==> src/rtl/code_lock_pkg.sv <==
// Shared types and constants for the keypad code-lock controller.
package code_lock_pkg;

  typedef enum logic [1:0] {
    ST_ENTER,
    ST_CHECK,
    ST_UNLOCKED,
    ST_LOCKOUT
  } lock_state_e;

  localparam logic [15:0] DEFAULT_CODE = 16'h1234;

  localparam int TB_N_DIGITS       = 4;
  localparam int TB_DIGIT_W        = 4;
  localparam int TB_MAX_FAILS      = 3;
  localparam int TB_UNLOCK_CYCLES  = 8;
  localparam int TB_LOCKOUT_CYCLES = 16;

  function automatic int timer_width(input int a, input int b);
    int m;
    m = (a > b) ? a : b;
    return (m < 2) ? 1 : $clog2(m);
  endfunction

endpackage

==> src/rtl/code_lock_if.sv <==
// Keypad-side and status-side signals of the code-lock controller.
interface code_lock_if #(
  parameter int N_DIGITS = 4,
  parameter int DIGIT_W  = 4
);
  localparam int CNT_W = (N_DIGITS < 2) ? 1 : $clog2(N_DIGITS);

  logic               entry_i;
  logic [DIGIT_W-1:0] digit_i;
  logic               clear_i;
  logic               program_i;
  logic               entering_last_digit_o;
  logic [CNT_W-1:0]   digit_count_o;
  logic               unlocked_o;
  logic               fail_o;
  logic               lockout_o;
  logic               code_stored_o;

  modport master (
    output entry_i, digit_i, clear_i, program_i,
    input  entering_last_digit_o, digit_count_o, unlocked_o,
           fail_o, lockout_o, code_stored_o
  );

  modport slave (
    input  entry_i, digit_i, clear_i, program_i,
    output entering_last_digit_o, digit_count_o, unlocked_o,
           fail_o, lockout_o, code_stored_o
  );
endinterface

==> src/rtl/code_lock_controller_cycle_timer.sv <==
// Loadable down-counter with a zero flag; holds at zero until reloaded.
module cycle_timer #(
  parameter int WIDTH = 8
) (
  input  logic             clk_i,
  input  logic             rst_ni,
  input  logic             load_i,
  input  logic [WIDTH-1:0] value_i,
  output logic             zero_o
);

  logic [WIDTH-1:0] count_q;

  always_ff @(posedge clk_i or negedge rst_ni) begin
    if (!rst_ni) begin
      count_q <= '0;
    end else if (load_i) begin
      count_q <= value_i;
    end else if (count_q != '0) begin
      count_q <= count_q - WIDTH'(1);
    end
  end

  assign zero_o = (count_q == '0);

endmodule

==> src/rtl/code_lock_controller.sv <==
// Code-entry sequencer: collects digits, compares against the stored code,
// drives unlock/fail/lockout status and handles reprogramming while unlocked.
module code_lock_controller
  import code_lock_pkg::*;
#(
  parameter int N_DIGITS = 4,
  parameter int DIGIT_W  = 4,
  parameter logic [N_DIGITS*DIGIT_W-1:0] DEFAULT_CODE = code_lock_pkg::DEFAULT_CODE,
  parameter int MAX_FAILS      = 3,
  parameter int UNLOCK_CYCLES  = 50_000_000,
  parameter int LOCKOUT_CYCLES = 500_000_000
) (
  input logic       clk_i,
  input logic       rst_ni,
  code_lock_if.slave bus
);

  localparam int CODE_W  = N_DIGITS * DIGIT_W;
  localparam int CNT_W   = (N_DIGITS < 2) ? 1 : $clog2(N_DIGITS);
  localparam int FAIL_W  = (MAX_FAILS < 2) ? 1 : $clog2(MAX_FAILS);
  localparam int TIMER_W = timer_width(UNLOCK_CYCLES, LOCKOUT_CYCLES);

  localparam logic [CNT_W-1:0]   LAST_IDX    = CNT_W'(N_DIGITS - 1);
  localparam logic [FAIL_W-1:0]  FAIL_LAST   = FAIL_W'(MAX_FAILS - 1);
  localparam logic [TIMER_W-1:0] UNLOCK_LOAD = TIMER_W'(UNLOCK_CYCLES - 1);
  localparam logic [TIMER_W-1:0] LOCK_LOAD   = TIMER_W'(LOCKOUT_CYCLES - 1);

  lock_state_e         state_q, state_d;
  logic [CNT_W-1:0]    count_q, count_d;
  logic [CODE_W-1:0]   entry_q, entry_d;
  logic [CODE_W-1:0]   code_q, code_d;
  logic [FAIL_W-1:0]   fails_q, fails_d;
  logic                fail_q, fail_d;
  logic                stored_q, stored_d;
  logic                last_q, last_d;
  logic                timer_load;
  logic [TIMER_W-1:0]  timer_value;
  logic                timer_zero;
  logic                prog_strobe;
  logic [CODE_W-1:0]   shifted;

  cycle_timer #(.WIDTH(TIMER_W)) u_timer (
    .clk_i   (clk_i),
    .rst_ni  (rst_ni),
    .load_i  (timer_load),
    .value_i (timer_value),
    .zero_o  (timer_zero)
  );

  always_ff @(posedge clk_i or negedge rst_ni) begin
    if (!rst_ni) begin
      state_q  <= ST_ENTER;
      count_q  <= '0;
      entry_q  <= '0;
      code_q   <= DEFAULT_CODE;
      fails_q  <= '0;
      fail_q   <= 1'b0;
      stored_q <= 1'b0;
      last_q   <= 1'b0;
    end else begin
      state_q  <= state_d;
      count_q  <= count_d;
      entry_q  <= entry_d;
      code_q   <= code_d;
      fails_q  <= fails_d;
      fail_q   <= fail_d;
      stored_q <= stored_d;
      last_q   <= last_d;
    end
  end

  assign shifted     = {entry_q[CODE_W-DIGIT_W-1:0], bus.digit_i};
  assign prog_strobe = bus.entry_i && bus.program_i && !bus.clear_i;

  always_comb begin
    state_d     = state_q;
    count_d     = count_q;
    entry_d     = entry_q;
    code_d      = code_q;
    fails_d     = fails_q;
    fail_d      = 1'b0;
    stored_d    = 1'b0;
    timer_load  = 1'b0;
    timer_value = '0;

    case (state_q)
      ST_ENTER: begin
        if (bus.clear_i) begin
          count_d = '0;
        end else if (bus.entry_i) begin
          entry_d = shifted;
          if (count_q == LAST_IDX) begin
            count_d = '0;
            state_d = ST_CHECK;
          end else begin
            count_d = count_q + CNT_W'(1);
          end
        end
      end

      ST_CHECK: begin
        if (entry_q == code_q) begin
          state_d     = ST_UNLOCKED;
          fails_d     = '0;
          timer_load  = 1'b1;
          timer_value = UNLOCK_LOAD;
        end else begin
          fail_d = 1'b1;
          if (fails_q == FAIL_LAST) begin
            state_d     = ST_LOCKOUT;
            fails_d     = '0;
            timer_load  = 1'b1;
            timer_value = LOCK_LOAD;
          end else begin
            fails_d = fails_q + FAIL_W'(1);
            state_d = ST_ENTER;
          end
        end
      end

      // Programming strobes keep the window open; an idle expiry drops any partial code.
      ST_UNLOCKED: begin
        if (bus.program_i && bus.clear_i) begin
          count_d = '0;
        end else if (prog_strobe) begin
          entry_d     = shifted;
          timer_load  = 1'b1;
          timer_value = UNLOCK_LOAD;
          if (count_q == LAST_IDX) begin
            code_d   = shifted;
            stored_d = 1'b1;
            count_d  = '0;
            state_d  = ST_ENTER;
          end else begin
            count_d = count_q + CNT_W'(1);
          end
        end
        if (!prog_strobe && timer_zero) begin
          count_d = '0;
          state_d = ST_ENTER;
        end
      end

      ST_LOCKOUT: begin
        if (timer_zero) begin
          state_d = ST_ENTER;
        end
      end

      default: begin
        state_d = ST_ENTER;
        count_d = '0;
      end
    endcase

    last_d = ((state_d == ST_ENTER) || ((state_d == ST_UNLOCKED) && bus.program_i))
             && (count_d == LAST_IDX);
  end

  assign bus.digit_count_o         = count_q;
  assign bus.entering_last_digit_o = last_q;
  assign bus.unlocked_o            = (state_q == ST_UNLOCKED);
  assign bus.lockout_o             = (state_q == ST_LOCKOUT);
  assign bus.fail_o                = fail_q;
  assign bus.code_stored_o         = stored_q;

endmodule

==> src/flat_wrapper.sv <==
// flat-port wrapper written by rule: the top's interface ports become plain ports
module code_lock_controller_flat import code_lock_pkg::*;
#(
  parameter int N_DIGITS = 4,
  parameter int DIGIT_W  = 4,
  parameter logic [N_DIGITS*DIGIT_W-1:0] DEFAULT_CODE = code_lock_pkg::DEFAULT_CODE,
  parameter int MAX_FAILS      = 3,
  parameter int UNLOCK_CYCLES  = 50_000_000,
  parameter int LOCKOUT_CYCLES = 500_000_000
)
  (clk_i, rst_ni, bus_entry_i, bus_digit_i, bus_clear_i, bus_program_i, bus_entering_last_digit_o, bus_digit_count_o, bus_unlocked_o, bus_fail_o, bus_lockout_o, bus_code_stored_o);
  code_lock_if #(.N_DIGITS(N_DIGITS), .DIGIT_W(DIGIT_W)) bus_i ();
  input logic clk_i;
  input logic rst_ni;
  input wire logic [$bits(bus_i.entry_i)-1:0] bus_entry_i;
  input wire logic [$bits(bus_i.digit_i)-1:0] bus_digit_i;
  input wire logic [$bits(bus_i.clear_i)-1:0] bus_clear_i;
  input wire logic [$bits(bus_i.program_i)-1:0] bus_program_i;
  output wire logic [$bits(bus_i.entering_last_digit_o)-1:0] bus_entering_last_digit_o;
  output wire logic [$bits(bus_i.digit_count_o)-1:0] bus_digit_count_o;
  output wire logic [$bits(bus_i.unlocked_o)-1:0] bus_unlocked_o;
  output wire logic [$bits(bus_i.fail_o)-1:0] bus_fail_o;
  output wire logic [$bits(bus_i.lockout_o)-1:0] bus_lockout_o;
  output wire logic [$bits(bus_i.code_stored_o)-1:0] bus_code_stored_o;
  assign bus_i.entry_i = bus_entry_i;
  assign bus_i.digit_i = bus_digit_i;
  assign bus_i.clear_i = bus_clear_i;
  assign bus_i.program_i = bus_program_i;
  assign bus_entering_last_digit_o = bus_i.entering_last_digit_o;
  assign bus_digit_count_o = bus_i.digit_count_o;
  assign bus_unlocked_o = bus_i.unlocked_o;
  assign bus_fail_o = bus_i.fail_o;
  assign bus_lockout_o = bus_i.lockout_o;
  assign bus_code_stored_o = bus_i.code_stored_o;
  code_lock_controller #(.N_DIGITS(N_DIGITS), .DIGIT_W(DIGIT_W), .DEFAULT_CODE(DEFAULT_CODE), .MAX_FAILS(MAX_FAILS), .UNLOCK_CYCLES(UNLOCK_CYCLES), .LOCKOUT_CYCLES(LOCKOUT_CYCLES)) u_core (.clk_i(clk_i), .rst_ni(rst_ni), .bus(bus_i));
endmodule
==> config.mk <==
export PLATFORM = asap7
export DESIGN_NAME = code_lock_controller_flat
export DESIGN_NICKNAME = d
export VERILOG_FILES = /design/src/rtl/code_lock_pkg.sv /design/src/rtl/code_lock_if.sv /design/src/rtl/code_lock_controller_cycle_timer.sv /design/src/rtl/code_lock_controller.sv /design/src/flat_wrapper.sv
export SDC_FILE = /design/constraint.sdc
export NUM_CORES = 1
export LEC_CHECK = 0
export BUFFER_PORTS_ARGS = -buffer_cell BUFx2_ASAP7_75t_R
export CAP_MARGIN = 20
export CORE_MARGIN = 1.2
export CORE_UTILIZATION = 50
export CORNER = WC
export DETAILED_ROUTE_END_ITERATION = 8
export GPL_ROUTABILITY_DRIVEN = 0
export HOLD_SLACK_MARGIN = 8.0
export PLACE_DENSITY = 0.69
export SYNTH_ARGS = -nofsm -noshare
export SYNTH_HDL_FRONTEND = slang
export SYNTH_SLANG_ARGS = --single-unit
==> constraint.sdc <==
# times in ps, capacitances in fF
create_clock -name clk_i -period 985 [get_ports clk_i]
set_input_delay 98.5 -clock clk_i [delete_from_list [all_inputs] [get_ports clk_i]]
set_output_delay 98.5 -clock clk_i [all_outputs]
set_load 2 [all_outputs]
# ---- Word level (Yosys, flattened, before mapping)
# Cells that the tools add are included.
dict set report op_classes {
  muxes 43
  bitwise_logic 1
  reduce_logical 17
  n_eq_ne 12
  add_sub_neg 3
}
# op count
set ops {}
lappend ops {{two-way mux 29 bit} 5}
lappend ops {{two-way mux 16 bit} 4}
lappend ops {{case mux 29 bit (2 select lines)} 1}
lappend ops {{two-way mux 2 bit} 18}
lappend ops {{case mux 16 bit (2 select lines)} 1}
lappend ops {{zero test 29 bit} 1}
lappend ops {{nonzero test 29 bit} 1}
lappend ops {{subtractor 29 x 1 -> 29 bit (second input constant)} 1}
lappend ops {{two-way mux 26 bit} 1}
lappend ops {{== test 16 bit} 1}
lappend ops {{== test 2 bit (second input constant)} 6}
lappend ops {{two-way mux 1 bit} 10}
lappend ops {{case mux 2 bit (4 select lines)} 1}
lappend ops {{logical AND 1 bit} 6}
lappend ops {{!= test 2 bit (second input constant)} 3}
lappend ops {{AND reduction 5 bit} 1}
lappend ops {{adder 2 x 1 -> 2 bit (second input constant)} 2}
lappend ops {{zero test 2 bit} 2}
lappend ops {{case mux 2 bit (2 select lines)} 1}
lappend ops {{AND reduction 4 bit} 1}
lappend ops {{nonzero test 2 bit} 2}
lappend ops {{== test 2 x 1 -> 1 bit (second input constant)} 1}
lappend ops {{zero test 1 bit} 2}
lappend ops {{!= test 2 x 1 -> 1 bit (second input constant)} 1}
lappend ops {{3 further kinds} 3}
dict set report word_totals {
  word_cells 85
  input_bits 9
  reg_bits 70
  out_inout_bits 7
}

# ---- Logic depth before layout (Yosys ltp)
# Gate-level depths: netlist of the first run.
dict set report logic_depth {
  word_depth 10
  depth_mapped 8
  depth_no_buf 6
}

# ---- Cells and area by module
# Synthesis of the first run repeated with hierarchy kept, for this count alone.
dict set report hier_totals {
  hier_cells 371
  hier_area_um2 59.384
}
# module instances seq_area_each_um2 cells_each area_per_inst_um2
set modules_own_cells {}
lappend modules_own_cells {code_lock_controller 1 15.542 207 32.703}
lappend modules_own_cells {cycle_timer 1 10.993 164 26.681}

# ---- Least setup slack after synthesis of the first run
# Ideal clock, no wire load.
dict set report synth_path {
  path_type {reg-to-reg}
  start {reg u_core.u_timer.count_q[11]}
  end {reg u_core.u_timer.count_q[26]}
  synth_period_minus_slack_ps 467.5
  slack_ps 517.5
  setup_ps 11.9
  required_ps 973.1
  path_stages_with_launch 7
  t_arrival_ps 455.6
  path_buffers 0
  path_cell_list {DFFASRHQNx1 > AND4x2 > AND3x2 > AND5x1 > XNOR2x2 > OA211x2 > OA21x2}
}
dict set report synth_between {
  elab_chain_len 3
  word_cells_on_any_way 5
  classes_between {add/sub: 1; mux: 2; reduce/logical: 2}
}
# item line
set synth_rtl {}
lappend synth_rtl {{from (decl)} code_lock_controller_cycle_timer.sv:12} ;# logic [WIDTH-1:0] count_q;
lappend synth_rtl {{from (signal assigned)} code_lock_controller_cycle_timer.sv:18} ;# count_q <= value_i;
lappend synth_rtl {{from (signal assigned)} code_lock_controller_cycle_timer.sv:20} ;# count_q <= count_q - WIDTH'(1);
lappend synth_rtl {{subtractor 29 x 1 -> 29 bit} code_lock_controller_cycle_timer.sv:20}
lappend synth_rtl {{two-way mux 29 bit} code_lock_controller_cycle_timer.sv:19} ;# end else if (count_q != '0) begin
lappend synth_rtl {{two-way mux 29 bit} code_lock_controller_cycle_timer.sv:17} ;# end else if (load_i) begin
# Parallel ways exist; a longest one is shown, timed or not. The select of a mux whose other input is x is not followed.
# A chain may end at the register's enable or synchronous reset.

# ---- Final worst setup path of the first run
dict set report layout_path {
  start {reg u_core.state_q[1]}
  end {reg u_core.last_q (netlist: u_core.bus.entering_last_digit_o)}
}
dict set report layout_between {
  word_cells_on_any_way 20
  classes_between {eq/ne: 5; mux: 10; reduce/logical: 5}
}
# item line
set layout_rtl {}
lappend layout_rtl {{from (decl)} code_lock_controller.sv:28} ;# lock_state_e state_q, state_d;
lappend layout_rtl {{from (signal assigned)} code_lock_controller.sv:61} ;# state_q <= state_d;
lappend layout_rtl {{== test 2 bit / zero test 2 bit (equally long branches)} code_lock_controller.sv:86} ;# case (state_q)
lappend layout_rtl {{case mux 2 bit (2 select lines) (*)} code_lock_controller.sv:86}
lappend layout_rtl {{via u_core.count_d[0]} code_lock_controller.sv:29} ;# logic [CNT_W-1:0] count_q, count_d;
lappend layout_rtl {{== test 2 bit (*)} code_lock_controller.sv:157} ;# && (count_d == LAST_IDX);
lappend layout_rtl {{logical AND 1 bit (*)} code_lock_controller.sv:157}
lappend layout_rtl {{via u_core.last_d} code_lock_controller.sv:35} ;# logic last_q, last_d;
lappend layout_rtl {{to (signal assigned)} code_lock_controller.sv:68} ;# last_q <= last_d;
lappend layout_rtl {{to (decl)} code_lock_controller.sv:35}
# Mark *: on every way through the listed nets, which the timed path passes. The rest lies on a longest branch.

==> results.py, run 1 <==
metrics = {
    "run_status": {
        "outcome": "completed",
    },
    "timing": {
        "max_freq_ghz": 1.734,
        "worst_hold_slack_ps": 26.20,
        "hold_viol": 0,
        "finalCritPeriodShare_pct": 58.55,
        "setup_tns_ps": 0,
        "setup_viol": 0,
        "fin_crit_ps": 576.7,
        "report.final.slew_viol_count": 0,
        "rsz0062_at_grt": "no",
        "tightest_slew_ps": 253.2,
        "slew_headroom_pct": 20.87,
        "skew_ps": 5.615,
        "fin_ws_ps": 408.3,
    },
    "clocking": {
        "htreeDepth": 3,
        "cts-root-buf": "BUFx4",
        "cts_num_sinks": 70,
        "clock_path_buffers": 2,
        "clkLatencyLatePin_ps": 91,
        "cts_inserted_buffers": 9,
        "hold_buffers": 0,
        "cts_setup_buffers": 0,
        "ctsResizeCount": 0,
        "path_clk_slew_ps": 34,
        "tritoncts": "done",
    },
    "route": {
        "wl_m2_um": 438,
        "drtIter0Drc": 99,
        "first_pass_iters": 3,
        "dr_total_vias": 3731,
        "routed_wl_um": 1025,
        "drc_errors": 0,
        "wl_m4_um": 76,
        "viasPerCell": 7.161,
        "routedWlPerCell_um": 1.967,
        "route.m3.wl_um": 487,
        "ant_nets": 0,
    },
    "worst_setup_path": {
        "crit_fanout": 22,
        "reg2reg_from": "u_core.state_q[1]",
        "crit_start": "u_core.state_q[1]",
        "arrival_ps": 639,
        "path_class": "flip-flop to flip-flop",
        "setup.worst_path.start_class": "flip-flop",
        "critPathRequiredTime_ps": 1048,
        "crit_path_end_kind": "flip-flop",
    },
    "power": {
        "combPwrFrac_pct": 4.1,
        "p_sw_share_pct": 24.57,
        "peakVddDrop_mv": 0.9946,
        "power.leakage_nw": 746.0,
        "clkPwrFrac_pct": 48.1,
        "p_switching_mw": 0.02587,
        "design_power_total_mw": 0.1053,
        "intPower_mw": 0.07868,
        "seq_power_share_pct": 47.9,
        "p_per_area_nw_per_um2": 1622,
    },
    "finish": {
        "fin_util_pct": 57.65,
        "final_cells": 521,
        "fill_cells": 604,
        "seqCellArea_um2": 26.54,
        "antenna_cells": 0,
        "nets": 447,
        "multi_input_area_um2": 29.20,
        "stdcell_area_um2": 64.91,
        "area_growth_pct": 11.83,
        "drive_gt1_share_pct": 34.31,
    },
    "global_route": {
        "grt_usage_pct": 7.450,
        "gr-total-overflow": 0,
        "grt_pass1_vias": 3389,
        "grt_max_degree": 38,
        "grt_pass1_wl_um": 1696,
    },
    "floorplanning": {
        "core_um2": 112.6,
        "die_h_um": 13.17,
        "die_w_um": 13.17,
        "die_area_um2": 173.6,
        "io_pins": 16,
        "start_util_pct": 51.55,
        "rows": 39,
    },
    "yosys": {
        "syn_area_um2": 58.04,
        "syn_inst": 358,
        "synth_seq_cells": 70,
        "ys_types": 38,
        "seq_area_frac_synth_pct": 45.72,
        "syn_avg_cell_area_um2": 0.1621,
        "yosysWarnings": 1,
    },
    "placed_design": {
        "io_buffers": 15,
        "pre_cts_ws_ps": 407.8,
        "place_area_um2": 62.96,
        "dpl.hpwl_um": 707.1,
        "dp_cells": 505,
    },
    "flow_run": {
        "maxCapViolCount": 0,
    },
    "worst_hold_path": {
        "hold_path.class": "primary input to asynchronous set/reset pin",
    },
}
-- power by group through the flow --
stage / sequential, mW / clock [mW] / combinational [mW]
2_1_floorplan: 0.0519 / 0 / 0.00222
3_3_place_gp: 0.0519 / 0 / 0.00420
3_5_place_dp: 0.0519 / 0 / 0.00423
4_1_cts: 0.0504 / 0.0512 / 0.00423
5_1_grt: 0.0503 / 0.0538 / 0.00467
6_report: 0.0504 / 0.0506 / 0.00428
-- cell type report --
cell class | count | share of cell area (%)
clock buffer | 15 | 2.898
clock inverter | 1 | 0.1123
inverter | 14 | 0.9659
multi-input combinational | 256 | 44.99
sequential | 70 | 40.88
tap | 78 | 3.504
tie | 70 | 4.717
timing repair buffer | 17 | 1.932
-- cells in the mapped netlist (all sizes together) --
cell	instances	share of area (%)
DFFASRHQN	70	46
OR3	2	0.33
OR5	1	0.20
XNOR2	17	4.7
OA22	3	0.75
AOI22	2	0.50
NOR2	14	2.3
AND4	16	2.8
AO22	1	0.23
AOI21	29	5.8
AND5	11	2.5
OA31	1	0.38
NAND2	22	4.1
AND3	24	3.6
AND2	25	3.8
OA211	13	2.6
OR4	7	1.2
OA21	20	3.5
BUF	17	2.8
OR2	4	0.60
TIEHI	1	0.075
NAND3	5	1.6
INV	14	1.1
OAI22	1	0.25
XOR2	20	5.5
OAI21	3	0.60
AO21	15	2.3
-- placed cells by master, fill, tap and decap left out, drive strengths merged --
cell / Yosys / final
AOI21: 29 / 29
AND4: 16 / 16
OR2: 4 / 4
OAI22: 1 / 1
AND5: 11 / 11
OA211: 13 / 13
OA31: 1 / 1
AND2: 25 / 25
OR4: 7 / 7
XOR2: 20 / 20
OA21: 20 / 20
OR3: 2 / 2
DFFASRHQN: 70 / 70
NAND2: 22 / 22
XNOR2: 17 / 17
AND3: 24 / 24
OAI21: 3 / 3
AOI22: 2 / 2
AO22: 1 / 1
OR5: 1 / 1
NOR2: 14 / 14
OA22: 3 / 3
BUF: 17 / 32
INV: 14 / 15
TIEHI: 1 / 70
AO21: 15 / 15
NAND3: 5 / 5
-- registers in the layout, indices dropped and copies added (netlist names) --
register / count
u_core.bus.code_stored_o: 1
u_core.bus.digit_count_o: 2
u_core.bus.entering_last_digit_o: 1
u_core.bus.fail_o: 1
u_core.code_q: 16
u_core.entry_q: 16
u_core.fails_q: 2
u_core.state_q: 2
u_core.u_timer.count_q: 29
-- per-layer routing --
| metal | track usage, % | vias to the layer above | part of all wire [%] |
|---|---|---|---|
| M5 | 2.710 | 0 | 2.2 |
| M6 | 0 | 0 | 0 |
| M1 | - | 1356 | - |
| M2 | 19.10 | 2165 | 43 |
| M7 | 0 | - | 0 |
| M3 | 13.42 | 191 | 48 |
| M4 | 1.463 | 19 | 7.4 |
-- worst paths after layout --
kind                                                         end  slack [ps]  cells past startpoint
worst max-delay path            u_core.bus.entering_last_digit_o         408                      6
worst min-delay path                          u_core.entry_q[12]          26                      1
worst max register to register  u_core.bus.entering_last_digit_o         408                      6
worst min register to register                 u_core.code_q[15]          88                      1
max in group asynchronous              u_core.u_timer.count_q[0]         750                      2
min in group clk_i                              u_core.code_q[2]          36                      2
-- kinds of logic after synthesis --
group                     after synthesis  synth area share, %
buffers and inverters                  31                3.893
DFF                                    70                45.72
other                                   1              0.07536
and+or+nand+nor                       131                23.16
AOI/OAI and AO/OA                      88                16.93
xor gates and xnor gates               37                10.22
-- critical path, stage by stage (launching register included) --
cell and delay (ps):
DFFASRHQNx1 134, INVx1 37, AND5x2 107, OR2x2 115, OA22x2 62, AND5x1 59
OA21x2 33
No activity file was read; power rests on OpenSTA's default activity.
==> run 2: changes to the inputs <==
==> constraint.sdc (replaced) <==
# times in ps, capacitances in fF
create_clock -name clk_i -period 600 [get_ports clk_i]
set_input_delay 60 -clock clk_i [delete_from_list [all_inputs] [get_ports clk_i]]
set_output_delay 60 -clock clk_i [all_outputs]
set_load 2 [all_outputs]
==> results.py, run 2 (synthesis results as in run 1) <==
metrics = {
    "worst_setup_path": {
        "critPathRequiredTime_ps": 663,
        "setup.worst_path.start_class": "flip-flop",
        "crit_path_end_kind": "flip-flop",
        "cp_common_cell": "OA21x2",
        "cp_slowest_cell": "DFFASRHQNx1",
        "arrival_ps": 597,
        "cp_top_family": "compound AO/OA/AOI/OAI gates",
        "crit_fanout": 13,
        "crit_chain": "XOR2x2, OR4x1, NOR2x2, AOI22x1, OA21x2, OA21x2",
        "critPathMaxStageDelay_ps": 121,
        "critPathBufInv": 0,
        "path_class": "flip-flop to flip-flop",
    },
    "route": {
        "top_layer_used": "M5",
        "first_pass_iters": 3,
        "route.m3.wl_um": 473,
        "viasPerCell": 6.981,
        "drc_errors": 0,
        "wl_m4_um": 71,
        "routedWlPerCell_um": 1.861,
        "drtIter0Drc": 143,
        "wl_m2_um": 429,
        "ant_nets": 0,
        "routed_wl_um": 992,
        "dr_total_vias": 3721,
    },
    "power": {
        "combPwrFrac_pct": 4.3,
        "seq_power_share_pct": 50.5,
        "power.leakage_nw": 757.2,
        "design_power_total_mw": 0.1635,
        "clkPwrFrac_pct": 45.2,
        "peakVddDrop_mv": 1.451,
        "p_per_area_nw_per_um2": 2494,
        "p_sw_share_pct": 27.06,
        "intPower_mw": 0.1185,
        "p_switching_mw": 0.04424,
    },
    "floorplanning": {
        "rows": 39,
        "io_pins": 16,
        "die_h_um": 13.17,
        "core_um2": 112.6,
        "die_area_um2": 173.6,
        "start_util_pct": 51.55,
        "die_w_um": 13.17,
    },
    "placed_design": {
        "dp_cells": 511,
        "io_buffers": 15,
        "dpl.hpwl_um": 707.8,
    },
    "timing": {
        "fin_crit_ps": 534.0,
        "skew_ps": 7.096,
        "report.final.slew_viol_count": 0,
        "tightest_slew_ps": 235.4,
        "hold_viol": 0,
        "setup_tns_ps": 0,
        "setup_viol": 0,
        "finalCritPeriodShare_pct": 89.00,
        "rsz0062_at_grt": "no",
        "slew_headroom_pct": 26.45,
        "max_freq_ghz": 1.873,
    },
    "finish": {
        "area_growth_pct": 12.94,
        "nets": 459,
        "largest-register": "u_core.u_timer.count_q",
        "reg_top3": "u_core.u_timer.count_q: 29 flops, u_core.code_q: 16 flops, u_core.entry_q: 16 flops",
        "largest_reg_flops": 29,
        "final_cell_mix": "DFFASRHQNx1 (70), TIEHIx1 (70), AOI21x1 (29), BUFx2 (29), AND2x2 (25)",
        "final_cells": 533,
        "drive_gt1_share_pct": 36.04,
        "antenna_cells": 0,
    },
    "global_route": {
        "grt_max_degree": 50,
        "grt_pass1_wl_um": 1651,
        "gr-total-overflow": 0,
        "grt_pass1_vias": 3297,
        "grt_usage_pct": 7.227,
    },
    "worst_hold_path": {
        "hold_path.class": "primary input to flip-flop",
    },
    "clocking": {
        "path_clk_slew_ps": 37,
        "tritoncts": "done",
        "cts-root-buf": "BUFx4",
        "cts_num_sinks": 70,
        "cts_inserted_buffers": 9,
        "ctsResizeCount": 0,
        "clock_path_buffers": 2,
        "htreeDepth": 3,
        "hold_buffers": 6,
        "clkLatencyLatePin_ps": 92,
        "cts_setup_buffers": 0,
    },
    "flow_run": {
        "maxCapViolCount": 0,
    },
    "run_status": {
        "outcome": "completed",
    },
}
[run 2: cell count changes in the layout (fill, tap and decap cells not counted)]
cell,before,now
BUFx8,0,1
BUFx10,4,1
INVx5,0,1
BUFx2,18,29
INVx4,0,2
[run 2: path summary, 6_finish.rpt]
| kind | from | to | slack, ps | depth (start not counted) |
|---|---|---|---|---|
| setup / recovery | u_core.entry_q[1] | u_core.u_timer.count_q[11] | 66 | 6 |
| hold / removal | bus_digit_i[1] | u_core.entry_q[1] | 21 | 3 |
| setup reg to reg | u_core.entry_q[1] | u_core.u_timer.count_q[11] | 66 | 6 |
| hold reg to reg | u_core.code_q[15] | u_core.code_q[15] | 88 | 1 |
| max in group asynchronous | rst_ni | u_core.code_q[11] | 380 | 3 |
| min in group asynchronous | rst_ni | u_core.code_q[14] | 25 | 2 |
[run 2: worst min-delay path, cell delays in order]
cell and delay, ps:
BUFx2 23, BUFx2 27, AO21x1 30
[run 2: area by class of cell]
| cell class | instances | area, um^2 |
|---|---|---|
| Clock buffer | 12 | 1.371 |
| Clock inverter | 4 | 0.3499 |
| Fill cell | 569 | 47.04 |
| Inverter | 14 | 0.6269 |
| Multi-Input combinational cell | 256 | 29.20 |
| Sequential cell | 70 | 26.54 |
| Tap cell | 78 | 2.274 |
| Tie cell | 70 | 3.062 |
| Timing Repair Buffer | 29 | 2.129 |
[run 2: stage by stage]
| stage | instance area (um^2) | setup slack, ps | util, % | hold slack, ps |
|---|---|---|---|---|
| after floorplan | 61.06 | 132.5 | - | 17.16 |
| after global placement | 63.39 | 85.78 | 56.31 | 86.98 |
| after detailed placement | 63.39 | 78.13 | 56.31 | 88.71 |
| after CTS | 65.55 | 69.68 | 58.22 | 18.90 |
| after global routing | 65.55 | 55.69 | 58.22 | 15.89 |
| final | 65.55 | 66.03 | 58.22 | 21.00 |
[run 2: routing by layer]
layer / global-route usage [%] / vias to the layer above
M4: 1.756 / 20
M3: 13.16 / 167
M6: 0 / 0
M7: 0 / -
M1: - / 1380
M5: 2.085 / 0
M2: 18.55 / 2154
[run 2: power by group through the flow]
stage	Combinational, mW	Sequential (mW)	Clock [mW]
floorplan	0.00329	0.0850	0
global placement	0.00654	0.0850	0
detailed placement	0.00657	0.0850	0
CTS	0.00709	0.0825	0.0753
global route	0.00775	0.0824	0.0789
finish	0.00709	0.0825	0.0739
==> run 3: changes to the inputs <==
==> constraint.sdc (replaced) <==
# times in ps, capacitances in fF
create_clock -name clk_i -period 500 [get_ports clk_i]
set_input_delay 50 -clock clk_i [delete_from_list [all_inputs] [get_ports clk_i]]
set_output_delay 50 -clock clk_i [all_outputs]
set_load 2 [all_outputs]
==> results.py, run 3 (synthesis results as in run 1) <==
metrics = {
    "timing": {
        "hold_viol": 0,
        "tightest_slew_ps": 246.3,
        "fin_crit_ps": 482.7,
        "skew_ps": 7.348,
        "report.final.slew_viol_count": 0,
        "setup_viol": 0,
        "max_freq_ghz": 2.072,
        "finalCritPeriodShare_pct": 96.53,
        "rsz0062_at_grt": "no",
        "fin_ws_ps": 17.34,
        "slew_headroom_pct": 23.02,
        "setup_tns_ps": 0,
    },
    "route": {
        "routedWlPerCell_um": 1.879,
        "dr_total_vias": 3946,
        "routed_wl_um": 1058,
        "drtIter0Drc": 105,
        "ant_nets": 0,
        "first_pass_iters": 2,
        "viasPerCell": 7.009,
        "wl_m4_um": 89,
        "drc_errors": 0,
        "wl_m2_um": 445,
        "route.m3.wl_um": 503,
    },
    "clocking": {
        "path_clk_slew_ps": 35,
        "hold_buffers": 6,
        "cts_inserted_buffers": 9,
        "htreeDepth": 3,
        "clkLatencyLatePin_ps": 92,
        "tritoncts": "done",
        "cts_setup_buffers": 0,
        "clock_path_buffers": 2,
        "ctsResizeCount": 0,
        "cts_num_sinks": 70,
        "cts-root-buf": "BUFx4",
    },
    "power": {
        "p_per_area_nw_per_um2": 2840,
        "peakVddDrop_mv": 1.587,
        "seq_power_share_pct": 51.4,
        "clkPwrFrac_pct": 44.0,
        "design_power_total_mw": 0.1928,
        "p_sw_share_pct": 26.93,
        "p_switching_mw": 0.05191,
        "power.leakage_nw": 825.6,
        "intPower_mw": 0.1400,
        "combPwrFrac_pct": 4.6,
    },
    "floorplanning": {
        "start_util_pct": 51.55,
        "die_h_um": 13.17,
        "die_w_um": 13.17,
        "die_area_um2": 173.6,
        "io_pins": 16,
        "rows": 39,
        "core_um2": 112.6,
    },
    "finish": {
        "nets": 490,
        "largest-register": "u_core.u_timer.count_q",
        "final_cell_mix": "DFFASRHQNx1 (70), TIEHIx1 (70), BUFx2 (54)",
        "drive_gt1_share_pct": 40.00,
        "area_growth_pct": 16.93,
        "reg_top3": "u_core.u_timer.count_q: 29 flops, u_core.code_q: 16 flops, u_core.entry_q: 16 flops",
        "antenna_cells": 0,
        "largest_reg_flops": 29,
    },
    "global_route": {
        "gr-total-overflow": 0,
        "gr-usage-m2_pct": 18.95,
        "use_m3_pct": 13.83,
        "grt_pass1_wl_um": 1713,
        "grt_usage_pct": 7.581,
        "globalRoutem4Util_pct": 2.049,
        "grt_pass1_vias": 3510,
        "top_usage_layer": "M2",
        "grt_max_degree": 46,
    },
    "worst_setup_path": {
        "setup.worst_path.start_class": "flip-flop",
        "arrival_ps": 567,
        "path_class": "flip-flop to flip-flop",
        "crit_fanout": 8,
        "crit_path_end_kind": "flip-flop",
        "critPathRequiredTime_ps": 585,
    },
    "placed_design": {
        "io_buffers": 15,
        "dpl.hpwl_um": 747.2,
        "pre_cts_ws_ps": 25.44,
    },
    "run_status": {
        "outcome": "completed",
    },
    "flow_run": {
        "maxCapViolCount": 0,
    },
    "worst_hold_path": {
        "hold_path.class": "primary input to asynchronous set/reset pin",
    },
}
[run 3: power by group through the flow]
stage               registers (mW)  clock network, mW  logic, mW
floorplan                    0.102                  0    0.00384
global placement             0.102                  0    0.00795
detailed placement           0.102                  0    0.00797
CTS                         0.0990             0.0860    0.00860
global route                0.0989             0.0906    0.00969
finish                      0.0991             0.0848    0.00893
[run 3: path summary, 6_finish.rpt]
| kind | from | to | slack (ps) | cells after the start |
|---|---|---|---|---|
| setup / recovery | u_core.u_timer.count_q[4] | u_core.u_timer.count_q[16] | 17 | 6 |
| max in group asynchronous | rst_ni | u_core.u_timer.count_q[11] | 330 | 3 |
| setup reg to reg | u_core.u_timer.count_q[4] | u_core.u_timer.count_q[16] | 17 | 6 |
| hold / removal | rst_ni | u_core.entry_q[10] | 4 | 2 |
| min in group clk_i | bus_digit_i[0] | u_core.entry_q[0] | 16 | 3 |
| hold reg to reg | u_core.u_timer.count_q[5] | u_core.u_timer.count_q[5] | 87 | 1 |
[run 3: worst max-delay path, cell delays in order (launching register included)]
cell	delay, ps
DFFASRHQNx1	105
AND4x1	73
AND4x1	89
AND3x1	59
XNOR2x2	57
OA211x2	55
OA21x2	37
[run 3: layer usage]
layer | share of wire [%] | up-vias
M3 | 48 | 196
M4 | 8.4 | 22
M2 | 42 | 2286
M5 | 1.7 | 0
M6 | 0 | 0
M1 | - | 1442
M7 | 0 | -
[run 3: per-stage QoR]
| stage | instances | hold WS (ps) | instance area (um^2) | util, % |
|---|---|---|---|---|
| 2_1_floorplan | 427 | 7.158 | 61.06 | - |
| 3_3_place_gp | 539 | 84.98 | 65.64 | 58.30 |
| 3_5_place_dp | 539 | 86.83 | 65.64 | 58.30 |
| 4_1_cts | 560 | 8.923 | 67.65 | 60.09 |
| 5_1_grt | 563 | 8.519 | 67.87 | 60.28 |
| 6_report | 563 | 4.271 | 67.87 | 60.28 |
[run 3: layout make-up]
class                   instances  area [um^2]
clock buffers                  12        1.341
tie cells                      70        3.062
flip-flops and latches         70        26.54
repair buffers                 60        4.593
fillers                       610        44.72
multi-input cells             256        29.20
well taps                      78        2.274
clock inverters                 3       0.2333
inverters                      14       0.6269
